## src/rtl/div_unit.sv

```systemverilog
// Multi-cycle restoring divider, signed or unsigned, one quotient bit per clock.
//
// state | meaning
// ------+---------------------------------------------------------------
// IDLE  | waiting for start; results from the last completion are held
// RUN   | one shift-subtract step per edge, WIDTH steps, quotient MSB-first
// FIX   | apply signs, load quotient/remainder outputs
// DONE  | single-cycle done pulse, always returns to IDLE
module div_unit #(
  parameter int WIDTH = 32
) (
  input  logic             clk1,
  input  logic             rst,
  input  logic             start,
  input  logic             is_signed,
  input  logic [WIDTH-1:0] dividend,
  input  logic [WIDTH-1:0] divisor,
  output logic             busy,
  output logic             done,
  output logic [WIDTH-1:0] quotient,
  output logic [WIDTH-1:0] remainder,
  output logic             div_by_zero
);

  localparam int CW = $clog2(WIDTH + 1);
  localparam logic [CW-1:0] LAST_STEP = CW'(WIDTH - 1);

  typedef enum logic [1:0] {
    IDLE = 2'd0,
    RUN  = 2'd1,
    FIX  = 2'd2,
    DONE = 2'd3
  } state_t;

  state_t           state_q, state_d;
  logic [CW-1:0]    cnt_q, cnt_d;
  // Dividend magnitude shifts out MSB-first while quotient bits shift in at the LSB.
  logic [WIDTH-1:0] dvd_q, dvd_d;
  logic [WIDTH-1:0] dvs_q, dvs_d;
  logic [WIDTH:0]   rem_q, rem_d;
  logic             signed_q, signed_d;
  logic             sign_n_q, sign_n_d;
  logic             sign_d_q, sign_d_d;
  logic [WIDTH-1:0] quo_q, quo_d;
  logic [WIDTH-1:0] rmd_q, rmd_d;
  logic             dbz_q, dbz_d;
  logic             busy_q, busy_d;
  logic             done_q, done_d;

  logic [WIDTH:0]   rem_sh;
  logic [WIDTH:0]   rem_sub;
  logic             fits;

  // Next-state, datapath step and output-register computation.
  always_comb begin
    state_d  = state_q;
    cnt_d    = cnt_q;
    dvd_d    = dvd_q;
    dvs_d    = dvs_q;
    rem_d    = rem_q;
    signed_d = signed_q;
    sign_n_d = sign_n_q;
    sign_d_d = sign_d_q;
    quo_d    = quo_q;
    rmd_d    = rmd_q;
    dbz_d    = dbz_q;

    // Partial remainder stays below the divisor, so the shifted value fits WIDTH+1 bits.
    rem_sh  = {rem_q[WIDTH-1:0], dvd_q[WIDTH-1]};
    fits    = (rem_sh >= {1'b0, dvs_q});
    rem_sub = rem_sh - {1'b0, dvs_q};

    unique case (state_q)
      IDLE: begin
        if (start) begin
          signed_d = is_signed;
          sign_n_d = dividend[WIDTH-1];
          sign_d_d = divisor[WIDTH-1];
          // Magnitude of the most negative value is itself when read unsigned.
          dvd_d    = (is_signed && dividend[WIDTH-1]) ? -dividend : dividend;
          dvs_d    = (is_signed && divisor[WIDTH-1])  ? -divisor  : divisor;
          rem_d    = '0;
          cnt_d    = '0;
          if (divisor == '0) begin
            quo_d   = '1;
            rmd_d   = dividend;
            dbz_d   = 1'b1;
            state_d = DONE;
          end else begin
            state_d = RUN;
          end
        end
      end
      RUN: begin
        rem_d = fits ? rem_sub : rem_sh;
        dvd_d = {dvd_q[WIDTH-2:0], fits};
        cnt_d = cnt_q + 1'b1;
        if (cnt_q == LAST_STEP) state_d = FIX;
      end
      FIX: begin
        quo_d   = (signed_q && (sign_n_q ^ sign_d_q)) ? -dvd_q : dvd_q;
        rmd_d   = (signed_q && sign_n_q) ? -rem_q[WIDTH-1:0] : rem_q[WIDTH-1:0];
        dbz_d   = 1'b0;
        state_d = DONE;
      end
      DONE: begin
        state_d = IDLE;
      end
      default: state_d = IDLE;
    endcase

    busy_d = (state_d != IDLE);
    done_d = (state_d == DONE);
  end

  // Single state register; reset wins over everything, including start.
  always_ff @(posedge clk1) begin
    if (rst) begin
      state_q  <= IDLE;
      cnt_q    <= '0;
      dvd_q    <= '0;
      dvs_q    <= '0;
      rem_q    <= '0;
      signed_q <= 1'b0;
      sign_n_q <= 1'b0;
      sign_d_q <= 1'b0;
      quo_q    <= '0;
      rmd_q    <= '0;
      dbz_q    <= 1'b0;
      busy_q   <= 1'b0;
      done_q   <= 1'b0;
    end else begin
      state_q  <= state_d;
      cnt_q    <= cnt_d;
      dvd_q    <= dvd_d;
      dvs_q    <= dvs_d;
      rem_q    <= rem_d;
      signed_q <= signed_d;
      sign_n_q <= sign_n_d;
      sign_d_q <= sign_d_d;
      quo_q    <= quo_d;
      rmd_q    <= rmd_d;
      dbz_q    <= dbz_d;
      busy_q   <= busy_d;
      done_q   <= done_d;
    end
  end

  assign busy        = busy_q;
  assign done        = done_q;
  assign quotient    = quo_q;
  assign remainder   = rmd_q;
  assign div_by_zero = dbz_q;

endmodule

```

## config.mk

```make
export PLATFORM = ihp-sg13g2
export DESIGN_NAME = div_unit
export DESIGN_NICKNAME = d
export VERILOG_FILES = /design/src/rtl/div_unit.sv
export SDC_FILE = /design/constraint.sdc
export NUM_CORES = 1
export LEC_CHECK = 0
export BUFFER_PORTS_ARGS = -buffer_cell sg13g2_buf_2
export CELL_PAD_IN_SITES_DETAIL_PLACEMENT = 1
export CELL_PAD_IN_SITES_GLOBAL_PLACEMENT = 1
export CORE_ASPECT_RATIO = 0.7
export CORE_UTILIZATION = 51
export DETAILED_ROUTE_END_ITERATION = 10
export PLACE_DENSITY_LB_ADDON = 0.1
export SYNTH_ARGS = -nofsm -noshare
export SYNTH_HDL_FRONTEND = slang
export SYNTH_SLANG_ARGS = --single-unit
export TNS_END_PERCENT = 10
```

## constraint.sdc

```tcl
create_clock -name clk1 -period 5.6 [get_ports clk1]
set_clock_uncertainty 0.2 [all_clocks]
set_input_delay 0.28 -clock clk1 [delete_from_list [all_inputs] [get_ports clk1]]
set_output_delay 0.28 -clock clk1 [all_outputs]
set_load 0.02 [all_outputs]
```

* Word-level counts from Yosys, hierarchy flattened
Cells that the tools add are included.
** Operators by class
- Magnitude comparators :: 1
- Add/subtract/negate cells :: 6
- Reductions and logical operators :: 12
- Muxes and demuxes :: 24
- Equality and inequality tests :: 7
- Bitwise operators :: 1
** Operators by type and width (number)
- $mux 32 :: 11
- $pmux 32 s2 :: 4
- $neg 32->32 :: 4
- $ge 33x32->1 :: 1
- $logic_not 32->1 :: 1
- $sub 32x32->32 :: 1
- $pmux 6 s2 :: 1
- $pmux 2 s4 :: 1
- $add 6x1->6 const B :: 1
- $eq 2x2->1 const B :: 3
- $eq 6x5->1 const B :: 1
- $mux 2 :: 3
- $mux 6 :: 1
- $reduce_bool 2->1 :: 3
- $logic_and 1x1->1 :: 4
- $ne 2x2->1 const B :: 2
- $reduce_and 2->1 :: 2
- $reduce_and 3->1 :: 1
- $eq 2x1->1 const B :: 1
- $logic_not 2->1 :: 1
- $mux 1 :: 2
- $pmux 1 s2 :: 1
- $xor 1x1->1 :: 1
** Storage, ports and cells
- Output and inout bits :: 67
- Input bits :: 68
- Logic and storage cells :: 64
- Register bits after elaboration :: 174

* Longest topological paths before layout
Gate-level depths: netlist of run 1.
- Depth in word-level cells :: 5
- Mapped depth :: 15
- Depth with buffers taken out :: 11

* Worst setup path after synthesis of run 1
No wires, ideal clock.
- Path type :: input port to flip-flop
- Start point :: input port divisor[0]
- End point :: register rmd_q[24] (netlist: remainder[24])
- Setup time :: 0.139 ns
- Stages :: 14
- Arrival time :: 1.926 ns
- Slack :: 3.335 ns
- Required time :: 5.261 ns
- Cells stage by stage :: nor4_2 -> and4_1 -> buf_2 -> nand4_1 -> nor4_2 -> nand3b_1 -> buf_4 -> nor3_2 -> and3_1 -> buf_8 -> nor2_2 -> buf_8 -> buf_8 -> a221oi_1
** On the way
- Word-level cells in the longest chain between the ends :: 3
** RTL lines
- start, declared :: line 17 : input logic [WIDTH-1:0] divisor,
- $logic_not 32->1 :: line 84 : if (divisor == '0) begin
- $ne 2x2->1 (no line)
- $reduce_and 3->1 (no line)
- end signal, assigned :: line 142 : rmd_q <= rmd_d;
- end, declared :: line 45 : logic [WIDTH-1:0] rmd_q, rmd_d;
No other way between the ends.
A chain may end at the register's enable or synchronous reset.

* Worst setup path in the final report of run 1
- Start point :: input port divisor[0]
- End point :: register rmd_q[31] (netlist: remainder[31])
Same word-level chain as after synthesis.

==> insert_results.sql, run 1 <==
INSERT INTO impl_metrics (metric_group, metric, value, unit) VALUES
('status', 'run_status', 'complete, but fails checks', ''),
('cells_and_area', 'final_net_count', '2048', ''),
('timing', 'setup_violations', '0', ''),
('timing', 'drv_fanout', '1', ''),
('route', 'antenna_left', '0', ''),
('die', 'fp-row-count', '45', ''),
('critical_path', 'timing.reg2reg.setup_slack', '2190', 'ps'),
('critical_path', 'r2r_end', 'rem_q[2]', ''),
('hold_path', 'hold_start', 'rst', ''),
('route', 'vias_after_detailed_routing', '12200', ''),
('clock_network', 'cts-buffers-inserted', '49', ''),
('timing', 'slew_headroom', '0.798', ''),
('critical_path', 'crit_path_top_delay_cell', 'sg13g2_dlygate4sd3_1', ''),
('grt', 'antenna_found_initial', '0', ''),
('timing', 'final_hold_viol_count', '0', ''),
('grt', 'grt_max_degree', '17', ''),
('synthesis', 'synth_flop_cell', 'sg13g2_dfrbpq_1', ''),
('synthesis', 'mean_area_per_synthesized_cell', '13.8', 'um2'),
('die', 'floorplan.initialDensity', '0.524', ''),
('cells_and_area', 'fraction_of_layout_cells_with_a_size_suffix_above_1', '0.0964', ''),
('critical_path', 'cp.depth', '16', ''),
('critical_path', 'timing.critical_path.cells', 'dlygate4sd3_1 -> buf_2 -> nor4_2 -> and4_1 -> nand4_1 -> nor4_2 -> nand3b_1 -> nor3_2 -> and3_1 -> nor2_2 -> buf_1 -> buf_1 -> buf_1 -> a22oi_1 -> or2_1 -> o21ai_1', ''),
('cells_and_area', 'fillerInstances', '2988', ''),
('die', 'fp.dieArea', '0.0596', 'mm2'),
('critical_path', 'end_kind', 'flip-flop', ''),
('cells_and_area', 'regArea', '0.00852', 'mm2'),
('synthesis', 'netlist_instances', '1606', ''),
('critical_path', 'timing.critical_path.buf_inv', '5', ''),
('cells_and_area', 'area_growth', '19.8', '%'),
('clock_network', 'cts_max_level', '5', ''),
('die', 'core-area', '0.0423', 'mm2'),
('critical_path', 'arrival_worst_endpoint', '3480', 'ps'),
('synthesis', 'synth.cell_area', '0.0222', 'mm2'),
('synthesis', 'synth_seq_area_share', '0.384', ''),
('clock_network', 'ctsRootBufferMaster', 'sg13g2_buf_8', ''),
('power', 'switchingPower', '684', 'uW'),
('grt', 'grt_overflow', '0', ''),
('hold_path', 'hold_path.class', 'primary input to flip-flop', ''),
('clock_network', 'worst_skew_pair.late_latency', '380', 'ps'),
('critical_path', 'reg2reg_depth', '14', ''),
('hold_path', 'hold-path-endpoint', 'remainder[7]', ''),
('route', 'first_pass_iters', '4', ''),
('die', 'dieHeight', '209', 'um'),
('critical_path', 'critical-path-top-delay-family', 'simple AND/OR/NAND/NOR gates', ''),
('power', 'clock_power_share', '0.377', ''),
('route', 'drc', '0', ''),
('place', 'port_buf_inserts', '134', ''),
('hold_path', 'instance_count_along_the_most_critical_hold_path', '4', ''),
('synthesis', 'synth_area_leader_cell', 'sg13g2_dfrbpq_1', ''),
('die', 'floorplan.die.width', '284', 'um'),
('power', 'sw_frac_of_total', '0.200', ''),
('power', 'p_int', '2730', 'uW'),
('critical_path', 'critPathLaunchType', 'primary input', ''),
('route', 'detail_route.vias_per_cell', '6.13', ''),
('timing', 'maxSlewViolCount', '0', ''),
('critical_path', 'crit_fanout', '8', ''),
('power', 'power.density', '128', 'mW/mm2'),
('grt', 'grt_pass1_wl', '91500', 'um'),
('clock_network', 'clock_path_buffers', '3', ''),
('synthesis', 'yosys_warnings', '1', ''),
('timing', 'transition_at_the_pin_with_the_smallest_max_transition_slack', '507', 'ps'),
('synthesis', 'biggest_area_contributors_in_the_synthesized_netlist', 'sg13g2_dfrbpq_1 (38%), sg13g2_xnor2_1 (8.0%), sg13g2_a21oi_1 (6.6%)', ''),
('flow_run', 'timing.max_cap.violations', '0', ''),
('synthesis', 'synth_seq_cells', '174', ''),
('cells_and_area', 'antenna-diode-count', '0', ''),
('status', 'violated_checks', 'fanout limit', ''),
('timing', 'max_clock_freq', '0.292', 'GHz'),
('synthesis', 'netlist_top_cells_count', 'sg13g2_dfrbpq_1 (174), sg13g2_a21oi_1 (162), sg13g2_o21ai_1 (146)', ''),
('critical_path', 'max_stage_delay', '360', 'ps'),
('die', 'count_of_inserted_tapcells', '0', ''),
('clock_network', 'clock_pin_slew_reported_for_the_worst_setup_and_hold_paths_after_clock_tree_synthesis', '30', 'ps');
==> worst max-delay path by stage <==
stage	startpoint	to
after CTS	divisor[1]	remainder[31]
after floorplan	divisor[0]	remainder[24]
final	divisor[0]	remainder[31]
after global placement	divisor[0]	remainder[31]
after global routing	rem_q[4]	rem_q[2]
after detailed placement	divisor[0]	remainder[31]
==> cell type report <==
| type | count | area share |
|---|---|---|
| clock buffer | 49 | 0.0566 |
| clock inverter | 14 | 0.00287 |
| inverter | 110 | 0.0225 |
| multi-input combinational | 1173 | 0.443 |
| sequential | 174 | 0.321 |
| tie | 174 | 0.0475 |
| timing repair buffer | 298 | 0.107 |
==> power groups by stage <==
| stage | logic (uW) | clock network [uW] | registers [uW] |
|---|---|---|---|
| CTS | 344 | 1290 | 1770 |
| finish | 355 | 1290 | 1770 |
| floorplan | 233 | 0 | 1760 |
| global placement | 310 | 0 | 1780 |
| detailed placement | 320 | 0 | 1780 |
| global route | 388 | 1340 | 1770 |
==> sequential cells by signal (all words and copies together) (netlist names), 2 cells and up <==
| name | flops |
|---|---|
| dvd_q | 32 |
| cnt_q | 6 |
| state_q | 2 |
| remainder | 32 |
| dvs_q | 32 |
| quotient | 32 |
| rem_q | 32 |
==> kinds of logic after synthesis <==
kind of cell    after synthesis  synth area share
simple gates                590             0.232
compound gates              404             0.181
buf+inv                     258            0.0843
xor+xnor                    176             0.115
flops                       174             0.384
mux                           3           0.00245
other cells                   1          0.000327
==> routing by layer <==
| metal | routed length [um] | track usage | vias to the layer above | share of wire |
|---|---|---|---|---|
| Metal5 | 47 | 0.000404 | - | 0.00079 |
| Metal4 | 1610 | 0.000716 | 2 | 0.027 |
| Metal3 | 27800 | 0.221 | 286 | 0.47 |
| Metal2 | 30000 | 0.304 | 5785 | 0.50 |
| Metal1 | - | - | 6141 | - |
==> worst reg2reg max path, stage delays in order, from the launching register on <==
cell,delay [ps]
sg13g2_dfrbpq_1,260
sg13g2_nor2b_1,110
sg13g2_nor3_1,170
sg13g2_nand4_1,220
sg13g2_a221oi_1,380
sg13g2_o21ai_1,310
sg13g2_and4_1,190
sg13g2_o21ai_1,160
sg13g2_nand4_1,420
sg13g2_buf_1,210
sg13g2_buf_1,150
sg13g2_buf_1,190
sg13g2_a21oi_1,110
sg13g2_xnor2_1,90
sg13g2_o21ai_1,100
==> cells in the final DEF (no fill, tap or decap), types with 15 or more instances in the layout <==
| cell | netlist | final |
|---|---|---|
| sg13g2_dfrbpq_1 | 174 | 174 |
| sg13g2_tiehi | 1 | 174 |
| sg13g2_a21oi_1 | 162 | 162 |
| sg13g2_o21ai_1 | 146 | 146 |
| sg13g2_nor2_1 | 142 | 142 |
| sg13g2_nand2_1 | 141 | 141 |
| sg13g2_buf_2 | 18 | 134 |
| sg13g2_inv_1 | 110 | 124 |
| sg13g2_xnor2_1 | 123 | 123 |
| sg13g2_buf_1 | 115 | 117 |
| sg13g2_nor3_1 | 76 | 76 |
| sg13g2_xor2_1 | 53 | 53 |
| sg13g2_dlygate4sd3_1 | 0 | 47 |
| sg13g2_a221oi_1 | 42 | 42 |
| sg13g2_a22oi_1 | 39 | 39 |
| sg13g2_nor2b_1 | 38 | 38 |
| sg13g2_nand2b_1 | 37 | 37 |
| sg13g2_buf_8 | 6 | 33 |
| sg13g2_nand3_1 | 30 | 30 |
| sg13g2_and2_1 | 27 | 27 |
| sg13g2_nand4_1 | 25 | 25 |
| sg13g2_or2_1 | 18 | 18 |
| sg13g2_buf_16 | 0 | 16 |
| sg13g2_a21o_1 | 15 | 15 |
==> per-stage QoR <==
stage	std cells	util	total power, uW	setup slack (ps)	instance area (um2)
finish	1992	0.628	3410	2170	26600
global route	1992	0.628	3500	1940	26600
CTS	1991	0.628	3400	2230	26600
detailed placement	1882	0.573	2100	2240	24200
global placement	1882	0.573	2090	2410	24200
floorplan	1779	-	1990	3340	23400
Power figures use the tool's default switching activity.
==> run 2, diff against run 1 <==
- ABC_AREA: not set -> 1
- CORE_UTILIZATION: 51 -> 42
- clock period: 5.6 -> 2.8 ns (I/O delays scaled with it)
==> run 2 against run 1 <==
Effect of this change:
- area after synthesis shrank 3.9%
- sequential cell count is the same
- highest routed layer unchanged
- the run ends with fanout limit, setup timing unresolved
- synthesized cell count grew 0.12%
- count of clock-buffer cells in the layout is the same
- worst setup slack lost 3100 ps
- final cell count grew 24%
- via count grew 16%
- combinational power grew to 7.5 times the previous value
- total power grew to 2.6 times the previous value
- largest cell class unchanged
- routed wire length grew 15%
- global-route usage shrank 0.61 points
==> insert_results.sql, run 2 <==
INSERT INTO impl_metrics (metric_group, metric, value, unit) VALUES
('status', 'run_status', 'complete, but fails checks', ''),
('status', 'violated_checks', 'fanout limit, setup timing', ''),
('cells_and_area', 'area_growth', '43.8', '%'),
('critical_path', 'max_stage_delay', '230', 'ps'),
('clock_network', 'worst_skew_pair.late_latency', '380', 'ps'),
('timing', 'layout_min_cycle_time', '3690', 'ps'),
('critical_path', 'critPathLaunchType', 'flip-flop', ''),
('critical_path', 'crit_path_top_delay_cell', 'sg13g2_dfrbpq_1', ''),
('synthesis', 'synth_flop_cell', 'sg13g2_dfrbpq_1', ''),
('synthesis', 'mean_area_per_synthesized_cell', '13.3', 'um2'),
('power', 'vdd_drop_max', '14.1', 'mV'),
('cells_and_area', 'layout.cell_area.non_filler', '0.0307', 'mm2'),
('critical_path', 'reg2reg_depth', '38', ''),
('synthesis', 'post_synth_num_cell_types', '34', ''),
('place', 'worst_slack_after_detailed_placement', '-661', 'ps'),
('timing', 'drv_fanout', '1', ''),
('grt', 'grt_max_degree', '17', ''),
('synthesis', 'netlist_top_cells_count', 'sg13g2_a21oi_1 (242), sg13g2_nand2_1 (217), sg13g2_o21ai_1 (214)', ''),
('place', 'port_buf_inserts', '134', ''),
('power', 'power.density', '291', 'mW/mm2'),
('synthesis', 'netlist_instances', '1608', ''),
('route', 'antenna_left', '0', ''),
('flow_run', 'timing.max_cap.violations', '0', ''),
('grt', 'grtUsageTotal', '0.124', ''),
('cells_and_area', 'commonest_non_fill_non_tap_cell_in_the_layout', 'sg13g2_buf_1', ''),
('synthesis', 'biggest_area_contributors_in_the_synthesized_netlist', 'sg13g2_dfrbpq_1 (40%), sg13g2_a21oi_1 (10%), sg13g2_o21ai_1 (9.1%)', ''),
('route', 'detail_route.vias_per_cell', '5.69', ''),
('route', 'wl_per_cell', '27.5', 'um'),
('route', 'dr.first_iter.drc_count', '902', ''),
('grt', 'grt_overflow', '0', ''),
('place', 'finalWeightedCongestion', '0.541', ''),
('power', 'cellLeakagePower', '1.11', 'uW'),
('hold_path', 'hold_path.class', 'primary input to flip-flop', ''),
('synthesis', 'synthMostInstantiatedCell', 'sg13g2_a21oi_1', ''),
('synthesis', 'synth.cell_area', '0.0213', 'mm2'),
('cells_and_area', 'fraction_of_layout_cells_with_a_size_suffix_above_1', '0.166', ''),
('grt', 'grt_pass1_wl', '101000', 'um'),
('timing', 'max_clock_freq', '0.271', 'GHz'),
('die', 'io-pin-count', '135', ''),
('timing', 'worst_slack', '-889', 'ps'),
('synthesis', 'area_share_of_the_leading_cell_type_in_the_synthesized_netlist', '0.400', ''),
('die', 'fp.dieArea', '0.0680', 'mm2'),
('grt', 'globalRoutemetal2Util', '0.308', ''),
('timing', 'final_hold_viol_count', '0', ''),
('place', 'placed_area', '0.0257', 'mm2'),
('cells_and_area', 'fillerInstances', '3617', ''),
('critical_path', 'end_kind', 'flip-flop', ''),
('grt', 'grt.metal3_usage', '0.191', ''),
('clock_network', 'cts-buffers-inserted', '49', ''),
('route', 'drc', '0', ''),
('timing', 'rsz0062_at_grt', 'yes', ''),
('die', 'floorplan.die.width', '304', 'um'),
('clock_network', 'tritoncts', 'done', ''),
('route', 'first_pass_iters', '6', ''),
('timing', 'slew_headroom', '0.795', ''),
('critical_path', 'r2r_end', 'rem_q[1]', ''),
('route', 'vias_after_detailed_routing', '14100', ''),
('cells_and_area', 'final_net_count', '2536', ''),
('critical_path', 'cp.required', '2840', 'ps'),
('synthesis', 'synth_area_leader_cell', 'sg13g2_dfrbpq_1', ''),
('clock_network', 'clock_path_buffers', '3', ''),
('hold_path', 'hold-path-endpoint', 'dvd_q[3]', ''),
('timing', 'maxSlewViolCount', '0', ''),
('die', 'count_of_inserted_tapcells', '0', ''),
('hold_path', 'instance_count_along_the_most_critical_hold_path', '8', ''),
('critical_path', 'timing.rr.start', 'dvs_q[2]', ''),
('grt', 'antenna_found_initial', '0', ''),
('synthesis', 'synth_seq_cells', '174', ''),
('grt', 'gr-max-usage-layer', 'Metal2', ''),
('critical_path', 'critPathKind', 'flip-flop to flip-flop', ''),
('clock_network', 'cts_max_level', '5', ''),
('route', 'routed_wirelength', '68200', 'um'),
('clock_network', 'numClockSinks', '174', ''),
('die', 'core-area', '0.0498', 'mm2'),
('critical_path', 'crit_fanout', '5', ''),
('critical_path', 'critPathMostFrequentCell', 'sg13g2_nand2_2', ''),
('power', 'p_total', '8930', 'uW'),
('cells_and_area', 'antenna-diode-count', '0', ''),
('grt', 'first_global_vias', '14500', ''),
('cells_and_area', 'layout_common_cells', 'sg13g2_buf_1 (452), sg13g2_a21oi_1 (226), sg13g2_o21ai_1 (214)', ''),
('die', 'fp-row-count', '49', ''),
('synthesis', 'synth_seq_area_share', '0.400', ''),
('place', 'dp_hpwl', '45100', 'um'),
('timing', 'transition_at_the_pin_with_the_smallest_max_transition_slack', '513', 'ps'),
('critical_path', 'timing.reg2reg.setup_slack', '-890', 'ps'),
('synthesis', 'yosys_warnings', '1', ''),
('hold_path', 'hold_start', 'dividend[1]', ''),
('grt', 'gr-usage-metal4', '0.00856', ''),
('clock_network', 'clock_pin_slew_reported_for_the_worst_setup_and_hold_paths_after_clock_tree_synthesis', '30', 'ps'),
('die', 'dieHeight', '224', 'um'),
('die', 'floorplan.initialDensity', '0.428', ''),
('timing', 'setup_violations', '113', ''),
('clock_network', 'ctsRootBufferMaster', 'sg13g2_buf_8', ''),
('timing', 'final.period_utilization', '1.32', ''),
('critical_path', 'arrival_worst_endpoint', '3730', 'ps');
run 2: worst max-delay path by stage:
| stage | start | endpoint | slack [ps] | depth (start not counted) |
|---|---|---|---|---|
| detailed placement | divisor[2] | quotient[18] | -660 | 34 |
| CTS | dvd_q[2] | quotient[31] | -430 | 31 |
| global placement | divisor[2] | remainder[6] | -490 | 34 |
| floorplan | dvd_q[2] | quotient[31] | -200 | 31 |
| global route | dvs_q[2] | rem_q[1] | -1200 | 38 |
| finish | dvs_q[2] | rem_q[1] | -890 | 38 |
run 2: critical path, delay by kind of cell (launching register included):
family | cells | cell delay (ps)
buf+inv | 5 | 380
flops | 1 | 230
simple gates | 28 | 2170
compound gates | 4 | 440
xor+xnor | 1 | 140
run 2: timing repair:
action,in CTS,in global routing
endpoints found under the hold margin,109,0
resized for setup,49,92
setup buffers,139,79
hold buffers,88,0
pin swaps,14,32
setup endpoints to repair,107,121
run 2: layout make-up:
class / count / area (um2) / area share
Timing Repair Buffer: 734 / 7070 / 0.230
Multi-Input combinational cell: 1190 / 11300 / 0.370
Inverter: 145 / 871 / 0.0284
Sequential cell: 174 / 8530 / 0.278
Clock inverter: 14 / 76.2 / 0.00249
Tie cell: 174 / 1260 / 0.0412
Clock buffer: 49 / 1500 / 0.0491
run 2: cells by family (layout without fill, tap and decap cells):
kind of cell,after synthesis,count (layout),share of synthesized area
other,1,174,0.000340
AO/OA/AOI/OAI,481,481,0.209
flip-flops,174,174,0.400
AND/OR/NAND/NOR,618,618,0.241
XOR/XNOR,91,91,0.0620
buffers and inverters,243,942,0.0877
run 2: through the flow:
stage	hold WS, ps	util	std cells	setup TNS (ps)
after global placement	80.4	0.515	2158	-46030
final	81.3	0.616	2480	-49660
after global routing	77.4	0.616	2480	-81160
after detailed placement	99.3	0.515	2158	-60800
after CTS	3.48	0.602	2448	-31390
after floorplan	38.8	-	1781	-5990
run 2: layer usage:
metal	wire, um	vias to the layer above
Metal5	60	-
Metal4	3760	11
Metal3	28400	488
Metal2	36000	6557
Metal1	-	7058
run 2: where the power goes:
part | internal [uW] | switching [uW]
combinational | 1230 | 1420
clock | 1710 | 902
sequential | 3560 | 100
